$ cat config.mk
export PLATFORM = asap7
export DESIGN_NAME = print_sched
export DESIGN_NICKNAME = d
export VERILOG_FILES = /design/src/rtl/print_pkg.sv /design/src/rtl/rr_arbiter.sv /design/src/rtl/print_sched.sv
export SDC_FILE = /design/constraint.sdc
export NUM_CORES = 1
export LEC_CHECK = 0
export BUFFER_PORTS_ARGS = -buffer_cell BUFx4_ASAP7_75t_R
export CORE_UTILIZATION = 45
export CORNER = BC
export DETAILED_ROUTE_END_ITERATION = 8
export GPL_TIMING_DRIVEN = 1
export HOLD_SLACK_MARGIN = 15.0
export PLACE_DENSITY = 0.73
export SYNTH_ARGS = -nofsm -noshare
export SYNTH_HDL_FRONTEND = slang
export SYNTH_SLANG_ARGS = --single-unit
$ cat constraint.sdc
# times in ps, capacitances in fF
create_clock -name clk_i -period 401 [get_ports clk_i]
set_input_delay 40.1 -clock clk_i [delete_from_list [all_inputs] [get_ports clk_i]]
set_output_delay 40.1 -clock clk_i [all_outputs]
set_load 2 [all_outputs]
$ cat src/rtl/print_pkg.sv
// Shared types and constants for the print-chain scheduler.
// The optional CR/LF trailer is enabled by defining PRINT_SCHED_NEWLINE_EN.
package print_pkg;

  // Scheduler states. CR and LF are only reached when the newline trailer is built in.
  typedef enum logic [2:0] {
    IDLE   = 3'd0,
    ISSUE  = 3'd1,
    SETTLE = 3'd2,
    WAIT   = 3'd3,
    CR     = 3'd4,
    LF     = 3'd5,
    DONE   = 3'd6
  } state_t;

  localparam logic [7:0] CHAR_CR = 8'h0D;
  localparam logic [7:0] CHAR_LF = 8'h0A;

endpackage

$ cat src/rtl/rr_arbiter.sv
// Combinational round-robin picker: searches req starting one slot after ptr,
// wrapping around, and returns the first requester found. The pointer register
// itself lives in the caller.
module rr_arbiter #(
  parameter int N_REQ  = 4,
  parameter int REQ_L2 = 2
) (
  input  logic [N_REQ-1:0]  req_i,
  input  logic [REQ_L2-1:0] ptr_i,
  input  logic              en_i,
  output logic [N_REQ-1:0]  grant_o,
  output logic [REQ_L2-1:0] idx_o,
  output logic              valid_o
);

  // Walk the slots in priority order (ptr+1, ptr+2, ... ptr) and keep the first hit.
  always_comb begin
    int                slot;
    logic [REQ_L2-1:0] slot_idx;
    grant_o  = '0;
    idx_o    = '0;
    valid_o  = 1'b0;
    slot     = 0;
    slot_idx = '0;
    for (int i = 1; i <= N_REQ; i++) begin
      slot = int'(ptr_i) + i;
      if (slot >= N_REQ) slot = slot - N_REQ;
      slot_idx = slot[REQ_L2-1:0];
      if (en_i && !valid_o && req_i[slot_idx]) begin
        valid_o           = 1'b1;
        grant_o[slot_idx] = 1'b1;
        idx_o             = slot_idx;
      end
    end
  end

endmodule

$ cat src/rtl/print_sched.sv
// Round-robin scheduler sharing one print chain among N_REQ requesters.
// Each grant runs one job (RAM string or single bypass byte) through the
// chain's start/ready handshake and then pulses done_o to the owner.
// Define PRINT_SCHED_NEWLINE_EN to append a CR/LF pair after every string job.
module print_sched #(
  parameter int N_REQ    = 4,
  parameter int REQ_L2   = 2,
  parameter int ADDR_WID = 7
) (
  input  logic                    clk_i,
  input  logic                    rst_i,
  input  logic [N_REQ-1:0]        req_i,
  input  logic [N_REQ-1:0]        req_bypass_i,
  input  logic [N_REQ*ADDR_WID-1:0] req_start_i,
  input  logic [N_REQ*ADDR_WID-1:0] req_end_i,
  input  logic [N_REQ*8-1:0]      req_byte_i,
  output logic [N_REQ-1:0]        done_o,
  output logic [N_REQ-1:0]        err_o,
  output logic                    busy_o,
  output logic [REQ_L2-1:0]       grant_idx_o,
  output logic                    chain_en_o,
  output logic [ADDR_WID-1:0]     chain_addr_start_o,
  output logic [ADDR_WID-1:0]     chain_addr_end_o,
  output logic                    chain_bypass_o,
  output logic [7:0]              chain_bypass_data_o,
  input  logic                    chain_ready_i
);
  import print_pkg::*;

`ifdef PRINT_SCHED_NEWLINE_EN
  // Which part of the job the current handshake belongs to.
  localparam logic [1:0] PH_MAIN = 2'd0;
  localparam logic [1:0] PH_CR   = 2'd1;
  localparam logic [1:0] PH_LF   = 2'd2;
  logic [1:0] phase_q;
`endif

  state_t              state_q;
  logic [REQ_L2-1:0]   ptr_q;
  logic [REQ_L2-1:0]   grant_idx_q;
  logic [N_REQ-1:0]    owner_q;
  logic [N_REQ-1:0]    done_q;
  logic [N_REQ-1:0]    err_q;
  logic                chain_en_q;
  logic [ADDR_WID-1:0] start_q;
  logic [ADDR_WID-1:0] end_q;
  logic                bypass_q;
  logic [7:0]          data_q;

  logic [N_REQ-1:0]    arb_grant;
  logic [REQ_L2-1:0]   arb_idx;
  logic                arb_valid;

  // Per-slot views of the packed payload buses.
  logic [ADDR_WID-1:0] slot_start [N_REQ];
  logic [ADDR_WID-1:0] slot_end   [N_REQ];
  logic [7:0]          slot_byte  [N_REQ];

  generate
    for (genvar gi = 0; gi < N_REQ; gi++) begin : g_slot
      assign slot_start[gi] = req_start_i[gi*ADDR_WID +: ADDR_WID];
      assign slot_end[gi]   = req_end_i[gi*ADDR_WID +: ADDR_WID];
      assign slot_byte[gi]  = req_byte_i[gi*8 +: 8];
    end
  endgenerate

  logic [ADDR_WID-1:0] sel_start;
  logic [ADDR_WID-1:0] sel_end;
  logic [7:0]          sel_byte;
  logic                sel_bypass;
  logic                sel_reject;

  assign sel_start  = slot_start[arb_idx];
  assign sel_end    = slot_end[arb_idx];
  assign sel_byte   = slot_byte[arb_idx];
  assign sel_bypass = req_bypass_i[arb_idx];
  // An empty-or-backwards string range is refused without touching the chain.
  assign sel_reject = !sel_bypass && (sel_start > sel_end);

  rr_arbiter #(
    .N_REQ  (N_REQ),
    .REQ_L2 (REQ_L2)
  ) u_arb (
    .req_i   (req_i),
    .ptr_i   (ptr_q),
    .en_i    (state_q == IDLE),
    .grant_o (arb_grant),
    .idx_o   (arb_idx),
    .valid_o (arb_valid)
  );

  // Job FSM: grant and capture, chain handshake, optional CR/LF trailer, completion pulse.
  always_ff @(posedge clk_i or posedge rst_i) begin
    if (rst_i) begin
      state_q     <= IDLE;
      ptr_q       <= REQ_L2'(N_REQ - 1);
      grant_idx_q <= '0;
      owner_q     <= '0;
      done_q      <= '0;
      err_q       <= '0;
      chain_en_q  <= 1'b0;
      start_q     <= '0;
      end_q       <= '0;
      bypass_q    <= 1'b0;
      data_q      <= '0;
`ifdef PRINT_SCHED_NEWLINE_EN
      phase_q     <= PH_MAIN;
`endif
    end else begin
      chain_en_q <= 1'b0;
      done_q     <= '0;
      err_q      <= '0;
      case (state_q)
        IDLE: begin
          if (arb_valid) begin
            ptr_q       <= arb_idx;
            grant_idx_q <= arb_idx;
            owner_q     <= arb_grant;
            start_q     <= sel_start;
            end_q       <= sel_end;
            bypass_q    <= sel_bypass;
            data_q      <= sel_byte;
`ifdef PRINT_SCHED_NEWLINE_EN
            phase_q     <= PH_MAIN;
`endif
            if (sel_reject) begin
              done_q  <= arb_grant;
              err_q   <= arb_grant;
              state_q <= DONE;
            end else begin
              state_q <= ISSUE;
            end
          end
        end
        ISSUE: begin
          if (chain_ready_i) begin
            chain_en_q <= 1'b1;
            state_q    <= SETTLE;
          end
        end
        // The chain needs a cycle to drop ready after the start pulse.
        SETTLE: state_q <= WAIT;
        WAIT: begin
          if (chain_ready_i) begin
`ifdef PRINT_SCHED_NEWLINE_EN
            if (phase_q == PH_MAIN && !bypass_q) begin
              state_q <= CR;
            end else if (phase_q == PH_CR) begin
              state_q <= LF;
            end else begin
              done_q  <= owner_q;
              state_q <= DONE;
            end
`else
            done_q  <= owner_q;
            state_q <= DONE;
`endif
          end
        end
`ifdef PRINT_SCHED_NEWLINE_EN
        CR: begin
          bypass_q <= 1'b1;
          data_q   <= CHAR_CR;
          phase_q  <= PH_CR;
          state_q  <= ISSUE;
        end
        LF: begin
          bypass_q <= 1'b1;
          data_q   <= CHAR_LF;
          phase_q  <= PH_LF;
          state_q  <= ISSUE;
        end
`endif
        DONE: state_q <= IDLE;
        default: state_q <= IDLE;
      endcase
    end
  end

  assign busy_o              = (state_q != IDLE);
  assign grant_idx_o         = grant_idx_q;
  assign done_o              = done_q;
  assign err_o               = err_q;
  assign chain_en_o          = chain_en_q;
  assign chain_addr_start_o  = start_q;
  assign chain_addr_end_o    = end_q;
  assign chain_bypass_o      = bypass_q;
  assign chain_bypass_data_o = data_q;

endmodule

==> impl_metrics.json, run 1 <==
{
  "status": "finished clean",
  "yosysWarningCount": 1,
  "drt_pre_antenna_iters": 3,
  "type_of_destination_of_the_critical_path": "flop",
  "synth_fa_ha_area_share_pct": 0.724,
  "mostFrequentLayoutCell": "BUFx4_ASAP7_75t_R",
  "drt.antenna.violating_nets": 0,
  "min-delay-path-class": "input port to flop",
  "route.detailed.wl_per_inst_um": 1.95,
  "worst_setup_hold_path_clk_slew_ps": 22,
  "ys_seq_elements": 43,
  "postSynthAreaPerCell_um2": 0.131,
  "critical-path-top-cell-by-count": "AO211x2_ASAP7_75t_R",
  "timing.critical_path.arrival_ps": 421,
  "clkLatencyLatePin_ps": 45,
  "r2r_cells": 14,
  "maximum_number_of_pins_on_one_net_before_global_route_repair": 36,
  "min_from": "chain_ready_i",
  "finalNetCount": 692,
  "cts.root.buffer_cell": "BUFx4_ASAP7_75t_R",
  "layout_worst_path_cycle_share_pct": 97.2,
  "syn_inst": 415,
  "route.final.wire_length_mm": 1.32,
  "n_antenna_cell": 0,
  "power.ir.vdd_worst_mv": 8.57,
  "die-area_um2": 169,
  "p_r_area_growth_vs_syn_pct": 34.0,
  "cts_made_buffers": 5,
  "cts-root-to-sink-buffers": 2,
  "power-per-cell-area_mw_per_mm2": 22100,
  "io_pins": 134,
  "final_number_of_max_transition_violations": 0,
  "grt_first_pass_wirelength_mm": 2.08,
  "layout.cells.most_common_list": "BUFx4_ASAP7_75t_R (138), INVx1_ASAP7_75t_R (56), AO21x1_ASAP7_75t_R (52), DFFASRHQNx1_ASAP7_75t_R (43), TIEHIx1_ASAP7_75t_R (43)",
  "cpMaxStageDelayCell": "DFFASRHQNx1_ASAP7_75t_R",
  "htree_levels": 2,
  "postSynth.asyncResetShare_pct": 100,
  "hold-path-cell-count": 3,
  "finalCriticalPeriod_ps": 390,
  "hold_violations": 0,
  "critical_path.reg2reg.startpoint": "ptr_q[0]",
  "place.detailed.instances": 656,
  "core_region_area_um2": 118,
  "synth-simple-area-share_pct": 18.4,
  "dp_hpwl_mm": 1.05,
  "worstSetupPathType": "flop to flop",
  "buffer_ports.inserted": 133,
  "cp_max_fo": 19,
  "floorplan.die.height_um": 13.0,
  "main_combinational_cell_family_by_area_after_synthesis": "compound AO/OA/AOI/OAI gates",
  "regToRegEndpoint": "done_o[2]",
  "leakagePower_nw": 41.0,
  "vias_in_the_first_global_route": 4491,
  "netlist-cell-type-count": 42,
  "timing.critical_path.slowest_cell_delay_ps": 52,
  "die_width_um": 13.0,
  "cp-start-kind": "flop",
  "endpoint_worst_hold": "chain_en_o",
  "cp.buffers_inverters": 3,
  "synth_compound_gate_area_share_pct": 40.0,
  "finish.utilization_pct": 61.5,
  "r2r_setup_slack_ps": 11,
  "fin_skew_ps": 3.26,
  "post-layout-total-power_w": 0.00161,
  "via_per_inst": 6.75,
  "global_route.usage.total_pct": 9.56,
  "dr.first_iter.drc_count": 42,
  "final_instance_count_excl_fillers": 674,
  "timing.critical_path.depth": 14,
  "cap_viol_max_count": 0,
  "yosys_most_used_dff": "DFFASRHQNx1_ASAP7_75t_R",
  "worstPathRequired_ps": 433,
  "fmax_ghz": 2.57,
  "cpLargestDelayFamily": "compound AO/OA/AOI/OAI gates",
  "timing.final.setup_violations": 0,
  "layout.filler_cells": 664,
  "sequential_area_share_after_synthesis_pct": 30.0,
  "syn-cell-area_um2": 54.4,
  "tritoncts_clock_tree": "built",
  "initial_core_util_pct": 45.9,
  "slew-limit-headroom_pct": 28.4,
  "tightest_slew_ps": 229,
  "crit_chain": "BUFx3, NOR2x1, AO211x2, AND3x4, AO32x2, BUFx6f, BUFx3, OA21x2, AO211x2, AOI221x1, AO211x2, OR3x1, OAI21x1, AO32x1",
  "drive_above_1_share_pct": 47.6,
  "drt_drc_violations_left": 0,
  "gp_congestion": 0.567,
  "synth_xor_xnor_area_share_pct": 1.18,
  "placementRows": 40,
  "vias": 4550,
  "gr-total-overflow": 0,
  "clock_sink_count": 43
}
-- layer usage --
metal | track usage (%) | up-vias | wire length (µm)
M7 | 0 | - | 0
M6 | 0 | 0 | 0
M5 | 3.88 | 0 | 74
M4 | 5.77 | 71 | 182
M3 | 18.5 | 285 | 611
M2 | 19.2 | 2397 | 449
M1 | - | 1797 | -
-- cells by family (layout without fill, tap and decap cells) --
family          count (synthesis)  count (layout)
other cells                     1              43
xor+xnor                        4               4
compound gates                173             174
fa+ha+maj                       3               3
simple gates                  105             105
flops                          43              43
buf+inv                        86             222
-- stage by stage --
stage | setup slack, ps | setup TNS (ps) | area, µm² | hold slack, ps
floorplan | 41.4 | 0 | 56.2 | 36.9
global placement | 14.5 | 0 | 70.9 | 38.0
detailed placement | 10.2 | 0 | 70.9 | 38.2
CTS | 5.41 | 0 | 71.8 | 22.7
global route | -1.17 | -4.70 | 72.8 | 22.3
finish | 11.2 | 0 | 72.8 | 23.1
-- sequential cells by signal (all words and copies together) (netlist names) --
name	count
chain_addr_end_o	7
err_o	4
chain_bypass_o	1
state_q	3
ptr_q	2
chain_bypass_data_o	8
grant_idx_o	2
done_o	4
chain_addr_start_o	7
chain_en_o	1
owner_q	4
-- synthesized netlist by cell type (3+ instances only) --
| master | count | share of area [%] |
|---|---|---|
| NOR3x1_ASAP7_75t_R | 3 | 0.89 |
| DFFASRHQNx1_ASAP7_75t_R | 43 | 30 |
| AO21x1_ASAP7_75t_R | 52 | 8.4 |
| OA21x2_ASAP7_75t_R | 34 | 6.4 |
| OR2x2_ASAP7_75t_R | 7 | 1.1 |
| AND4x1_ASAP7_75t_R | 5 | 0.94 |
| OA211x2_ASAP7_75t_R | 12 | 2.6 |
| OR3x1_ASAP7_75t_R | 12 | 1.9 |
| AND3x1_ASAP7_75t_R | 24 | 3.9 |
| AOI221x1_ASAP7_75t_R | 4 | 1.5 |
| AOI211x1_ASAP7_75t_R | 14 | 4.5 |
| OAI21x1_ASAP7_75t_R | 12 | 2.6 |
| BUFx6f_ASAP7_75t_R | 6 | 1.6 |
| AO211x2_ASAP7_75t_R | 17 | 7.3 |
| BUFx2_ASAP7_75t_R | 15 | 2.0 |
| AOI21x1_ASAP7_75t_R | 9 | 1.9 |
| NOR2x1_ASAP7_75t_R | 8 | 1.3 |
| NAND2x1_ASAP7_75t_R | 6 | 0.97 |
| AO32x1_ASAP7_75t_R | 7 | 1.5 |
| INVx1_ASAP7_75t_R | 56 | 4.5 |
| MAJx2_ASAP7_75t_R | 3 | 0.72 |
| AND2x2_ASAP7_75t_R | 29 | 4.7 |
| AO221x1_ASAP7_75t_R | 6 | 1.6 |
| OR4x1_ASAP7_75t_R | 3 | 0.56 |
| BUFx3_ASAP7_75t_R | 6 | 0.97 |
-- area by class of cell --
cell class                 count  area (µm²)  area share (%)
clock buffer                   5       0.510           0.701
clock inverter                 3       0.277           0.380
inverter                      58        2.61            3.58
multi-input combinational    286        32.9            45.2
sequential                    43        16.3            22.4
tap                           80        2.33            3.20
tie                           43        1.88            2.58
timing repair buffer         156        16.0            22.0
-- what timing repair did --
item | CTS | global route
setup buffers | 0 | 8
endpoints found under the hold margin | 1 | 0
setup endpoints to repair | 0 | 11
gates resized for setup | 0 | 1
hold buffers | 1 | 0
-- tightest hold or removal path: stages --
cell and delay, ps:
BUFx2_ASAP7_75t_R 11, BUFx4_ASAP7_75t_R 18, AND4x1_ASAP7_75t_R 13
-- report_power, final --
group	switching, W	internal, W	leakage [nW]	total [W]
clock	0.0000625	0.0000354	0.593	0.0000979
combinational	0.000604	0.000606	35.6	0.00121
sequential	0.0000325	0.000270	4.85	0.000302
total	0.000699	0.000912	41.0	0.00161
-- worst max-delay path by stage --
stage	from	endpoint	slack, ps
6_report	ptr_q[0]	done_o[2]	11
2_1_floorplan	ptr_q[0]	state_q[1]	41
4_1_cts	ptr_q[0]	done_o[2]	5
3_5_place_dp	ptr_q[0]	done_o[2]	10
5_1_grt	ptr_q[0]	done_o[2]	-1
3_3_place_gp	ptr_q[0]	done_o[0]	14
No activity file was read; power rests on OpenSTA's default activity.
==> run 2: changes to the inputs <==
==> constraint.sdc (replaced) <==
# times in ps, capacitances in fF
create_clock -name clk_i -period 401 [get_ports clk_i]
set_input_delay 20.05 -clock clk_i [delete_from_list [all_inputs] [get_ports clk_i]]
set_output_delay 20.05 -clock clk_i [all_outputs]
set_load 2 [all_outputs]
==> impl_metrics.json, run 2 (same netlist as run 1, synthesis figures left out) <==
{
  "status": "finished clean",
  "min-delay-path-class": "input port to flop",
  "layout.filler_cells": 622,
  "tritoncts_clock_tree": "built",
  "die_width_um": 13.0,
  "cts.root.buffer_cell": "BUFx4_ASAP7_75t_R",
  "grt_first_pass_wirelength_mm": 2.10,
  "power-per-cell-area_mw_per_mm2": 22200,
  "use_m4_pct": 6.17,
  "grt_busiest_layer": "M2",
  "switching_share_pct": 43.1,
  "leakagePower_nw": 41.7,
  "global_route.usage.total_pct": 9.64,
  "power.ir.vdd_worst_mv": 9.69,
  "maximum_number_of_pins_on_one_net_before_global_route_repair": 35,
  "placementRows": 40,
  "switchingPower_w": 0.000707,
  "final_critical_path_setup_slack_ps": 8.41,
  "route.final.wire_length_mm": 1.33,
  "htree_levels": 2,
  "fin_tns_setup_ps": 0,
  "flip_flop_count_of_the_largest_register_after_layout": 8,
  "fin_skew_ps": 3.08,
  "cts_made_buffers": 5,
  "drive_above_1_share_pct": 49.1,
  "cp-start-kind": "flop",
  "drt_drc_violations_left": 0,
  "n_antenna_cell": 0,
  "m2_usage_pct": 20.1,
  "cp_max_fo": 27,
  "drt.antenna.violating_nets": 0,
  "cts-root-to-sink-buffers": 2,
  "vias_in_the_first_global_route": 4539,
  "finalNetCount": 709,
  "dp_hpwl_mm": 1.05,
  "floorplan.die.height_um": 13.0,
  "vias": 4667,
  "post-layout-total-power_w": 0.00164,
  "dr.first_iter.drc_count": 65,
  "timing.critical_path.arrival_ps": 433,
  "hold_violations": 0,
  "layout.cells.most_common_list": "BUFx4_ASAP7_75t_R (138), INVx1_ASAP7_75t_R (56), AO21x1_ASAP7_75t_R (52), DFFASRHQNx1_ASAP7_75t_R (43), TIEHIx1_ASAP7_75t_R (43)",
  "worst_setup_hold_path_clk_slew_ps": 22,
  "cap_viol_max_count": 0,
  "multiInputGateArea_um2": 32.9,
  "tightest_slew_ps": 171,
  "p_r_area_growth_vs_syn_pct": 36.1,
  "layout_worst_path_cycle_share_pct": 97.9,
  "pwr-share-seq_pct": 18.4,
  "buffer_ports.inserted": 133,
  "via_per_inst": 6.75,
  "core_region_area_um2": 118,
  "slew-limit-headroom_pct": 46.5,
  "die-area_um2": 169,
  "mostFrequentLayoutCell": "BUFx4_ASAP7_75t_R",
  "io_pins": 134,
  "finalCriticalPeriod_ps": 393,
  "gp_congestion": 0.567,
  "final_number_of_max_transition_violations": 0,
  "clock_sink_count": 43,
  "clkLatencyLatePin_ps": 44,
  "drt_pre_antenna_iters": 4,
  "timing.final.setup_violations": 0,
  "preCtsSetupSlack_ps": 4.97,
  "rsz_0062_raised_after_global_routing": "no",
  "intPower_w": 0.000933,
  "gr-total-overflow": 0,
  "worstPathRequired_ps": 441,
  "route.detailed.wl_per_inst_um": 1.93,
  "worstSetupPathType": "flop to flop",
  "use_m3_pct": 18.1,
  "initial_core_util_pct": 45.9,
  "combPwrFrac_pct": 75.7,
  "fmax_ghz": 2.55,
  "type_of_destination_of_the_critical_path": "flop",
  "clock_network_fraction_of_total_power_pct": 5.9,
  "register_area_um2": 16.3
}
-- run 2: metrics by stage --
stage	cell area, µm²	util (%)	hold WS (ps)	cells
floorplan	56.2	-	20.4	457
global placement	71.0	60.0	38.0	657
detailed placement	71.0	60.0	38.3	657
CTS	73.3	61.9	15.4	685
global route	73.9	62.5	15.9	691
finish	73.9	62.5	16.0	691
-- run 2: area by class of cell --
class | instances | share of cell area [%]
flip-flops and latches | 43 | 22.0
multi-input cells | 286 | 44.5
clock inverters | 3 | 0.375
well taps | 80 | 3.15
inverters | 58 | 3.53
clock buffers | 5 | 0.690
repair buffers | 173 | 23.2
tie cells | 43 | 2.54
-- run 2: power groups by stage --
stage                     sequential [W]  clock [W]  combinational (W)
after global placement          0.000308          0            0.00116
after global routing            0.000306   0.000104            0.00129
after detailed placement        0.000308          0            0.00117
after floorplan                 0.000303          0           0.000971
after CTS                       0.000303  0.0000985            0.00121
final                           0.000302  0.0000963            0.00124
-- run 2: final timing paths --
kind | slack [ps] | cells past startpoint | from | to
max in group asynchronous | 308 | 3 | rst_i | chain_addr_end_o[6]
max | 8 | 13 | ptr_q[0] | done_o[3]
min in group asynchronous | 22 | 2 | rst_i | chain_addr_start_o[6]
min reg2reg | 38 | 1 | chain_addr_start_o[0] | chain_addr_start_o[0]
min | 16 | 4 | chain_ready_i | chain_en_o
max reg2reg | 8 | 13 | ptr_q[0] | done_o[3]
-- run 2: per-layer routing --
layer,up-vias,wire [µm]
M1,1831,-
M2,2428,449
M3,338,616
M4,70,202
M5,0,64
M6,0,0
M7,-,0
-- run 2: timing repair --
action / CTS / global route
hold buffers: 20 / 0
setup buffers: 0 / 5
resized for setup: 0 / 1
setup endpoints to repair: 0 / 11
hold endpoints to repair: 17 / 0
-- run 2: critical path, stage by stage (launching register included) --
cell                     delay [ps]
DFFASRHQNx1_ASAP7_75t_R          54
BUFx6f_ASAP7_75t_R               22
OR2x2_ASAP7_75t_R                17
OA211x2_ASAP7_75t_R              29
AO21x1_ASAP7_75t_R               23
AO31x2_ASAP7_75t_R               28
BUFx6f_ASAP7_75t_R               25
OA21x2_ASAP7_75t_R               22
AO211x2_ASAP7_75t_R              18
OA211x2_ASAP7_75t_R              30
OR5x1_ASAP7_75t_R                32
OR4x1_ASAP7_75t_R                33
AND2x4_ASAP7_75t_R               20
AO32x1_ASAP7_75t_R               24
==> run 3: changes to the inputs <==
GPL_TIMING_DRIVEN = 0   (was 1)
MAX_ROUTING_LAYER = M5   (was default)
==> impl_metrics.json, run 3 (same netlist as run 1, synthesis figures left out) <==
{
  "drt_drc_violations_left": 0,
  "status": "finished clean",
  "switchingPower_w": 0.000711,
  "rsz_0062_raised_after_global_routing": "no",
  "buffer_ports.inserted": 133,
  "htree_levels": 2,
  "cts-root-to-sink-buffers": 2,
  "flip_flop_count_of_the_largest_register_after_layout": 8,
  "final_instance_count_excl_fillers": 700,
  "leakagePower_nw": 42.1,
  "clock_sink_count": 43,
  "via_per_inst": 6.62,
  "n_antenna_cell": 0,
  "io_pins": 134,
  "worstSetupPathType": "flop to flop",
  "cpMaxStageDelayCell": "DFFASRHQNx1_ASAP7_75t_R",
  "die_width_um": 13.0,
  "type_of_destination_of_the_critical_path": "flop",
  "core_region_area_um2": 118,
  "r2r_setup_slack_ps": 8,
  "cp-start-kind": "flop",
  "r2r_cells": 13,
  "clkLatencyLatePin_ps": 44,
  "crit_chain": "INVx1, BUFx3, AO21x2, AOI21x1, AO32x2, NOR2x2, BUFx3, AOI211x1, OA211x2, OR5x1, OR4x1, AND2x4, AO32x1",
  "cts_made_buffers": 5,
  "drive_above_1_share_pct": 50.2,
  "drt_pre_antenna_iters": 4,
  "fin_skew_ps": 3.09,
  "layout_worst_path_cycle_share_pct": 97.9,
  "intPower_w": 0.000944,
  "hold_violations": 0,
  "dr.first_iter.drc_count": 95,
  "fin_tns_setup_ps": 0,
  "worstPathRequired_ps": 442,
  "power-per-cell-area_mw_per_mm2": 22200,
  "layout.cells.most_common_list": "BUFx4_ASAP7_75t_R (138), INVx1_ASAP7_75t_R (56), AO21x1_ASAP7_75t_R (52), DFFASRHQNx1_ASAP7_75t_R (43), TIEHIx1_ASAP7_75t_R (43)",
  "route.detailed.wl_per_inst_um": 1.94,
  "global_route.usage.total_pct": 13.1,
  "final_number_of_max_transition_violations": 0,
  "layout.filler_cells": 665,
  "critical_path.reg2reg.startpoint": "ptr_q[0]",
  "grt_first_pass_wirelength_mm": 2.17,
  "finalCriticalPeriod_ps": 393,
  "hold-path-cell-count": 4,
  "route.final.wire_length_mm": 1.36,
  "timing.critical_path.arrival_ps": 433,
  "initial_core_util_pct": 45.9,
  "drt.antenna.violating_nets": 0,
  "timing.critical_path.slowest_cell_delay_ps": 53,
  "floorplan.die.height_um": 13.0,
  "finalNetCount": 718,
  "vias_in_the_first_global_route": 4593,
  "regToRegEndpoint": "done_o[2]",
  "dp_hpwl_mm": 1.09,
  "slew-limit-headroom_pct": 16.4,
  "tightest_slew_ps": 267,
  "die-area_um2": 169,
  "critical-path-top-cell-by-count": "BUFx3_ASAP7_75t_R",
  "timing.final.setup_violations": 0,
  "fmax_ghz": 2.55,
  "combPwrFrac_pct": 76.0,
  "gp_congestion": 0.616,
  "min_from": "req_end_i[4]",
  "gr-total-overflow": 0,
  "clock_network_fraction_of_total_power_pct": 5.8,
  "endpoint_worst_hold": "chain_addr_end_o[4]",
  "cap_viol_max_count": 0,
  "cp_max_fo": 10,
  "switching_share_pct": 43.0,
  "power.ir.vdd_worst_mv": 8.34,
  "tritoncts_clock_tree": "built",
  "p_r_area_growth_vs_syn_pct": 37.3,
  "min-delay-path-class": "input port to flop",
  "pwr-share-seq_pct": 18.2,
  "maximum_number_of_pins_on_one_net_before_global_route_repair": 44,
  "place.detailed.instances": 670,
  "cts.root.buffer_cell": "BUFx4_ASAP7_75t_R",
  "vias": 4632,
  "placementRows": 40,
  "mostFrequentLayoutCell": "BUFx4_ASAP7_75t_R",
  "worst_setup_hold_path_clk_slew_ps": 22
}
==> run 3: power by group through the flow <==
stage	clock (W)	sequential (W)	combinational [W]
floorplan	0	0.000303	0.000971
global placement	0	0.000306	0.00121
detailed placement	0	0.000307	0.00121
CTS	0.0000976	0.000302	0.00125
global route	0.000103	0.000305	0.00131
finish	0.0000961	0.000301	0.00126
==> run 3: cell type report <==
type / count / area (µm²) / area share [%]
clock buffer: 5 / 0.510 / 0.684
clock inverter: 3 / 0.277 / 0.371
tap: 80 / 2.33 / 3.13
timing repair buffer: 155 / 15.2 / 20.4
tie: 43 / 1.88 / 2.52
inverter: 58 / 2.61 / 3.50
sequential: 43 / 16.3 / 21.8
multi-input combinational: 285 / 32.9 / 44.1
buffer: 28 / 2.61 / 3.50
==> run 3: through the flow <==
stage / hold WS (ps) / area, µm² / power (W) / util [%] / setup slack [ps]
floorplan: 20.4 / 56.2 / 0.00127 / - / 41.4
global placement: 38.0 / 72.1 / 0.00151 / 60.9 / 14.9
detailed placement: 38.3 / 72.1 / 0.00152 / 60.9 / 12.2
CTS: 15.4 / 74.3 / 0.00165 / 62.8 / 7.16
global route: 15.8 / 74.6 / 0.00172 / 63.0 / 1.58
finish: 16.0 / 74.6 / 0.00165 / 63.0 / 8.36
==> run 3: per-layer routing <==
layer	part of all wire, %	wire [µm]	GRT usage (%)
M6	0	0	-
M4	13	178	5.65
M2	36	488	20.9
M3	45	617	19.0
M7	0	0	-
M5	5.7	77	3.93
==> run 3: repair_timing <==
item,in CTS,in global routing
setup buffers,0,1
setup endpoints to repair,0,10
gates resized for setup,0,1
endpoints found under the hold margin,18,1
hold buffers,20,1
==> run 3: how the worst max path moves through the flow <==
| stage | start | endpoint | slack [ps] | depth (start not counted) |
|---|---|---|---|---|
| after floorplan | ptr_q[0] | state_q[1] | 41 | 14 |
| after global routing | ptr_q[0] | state_q[1] | 2 | 13 |
| final | ptr_q[0] | done_o[2] | 8 | 13 |
| after detailed placement | ptr_q[0] | err_o[1] | 12 | 14 |
| after global placement | ptr_q[0] | done_o[2] | 15 | 14 |
| after CTS | ptr_q[0] | err_o[1] | 7 | 14 |
==> run 3: critical path: cells and delay by family (launching register included) <==
kind                   cells  cell delay (ps)
flip-flops                 1               53
AO/OA/AOI/OAI              6              157
AND/OR/NAND/NOR            4              106
buffers and inverters      3               63
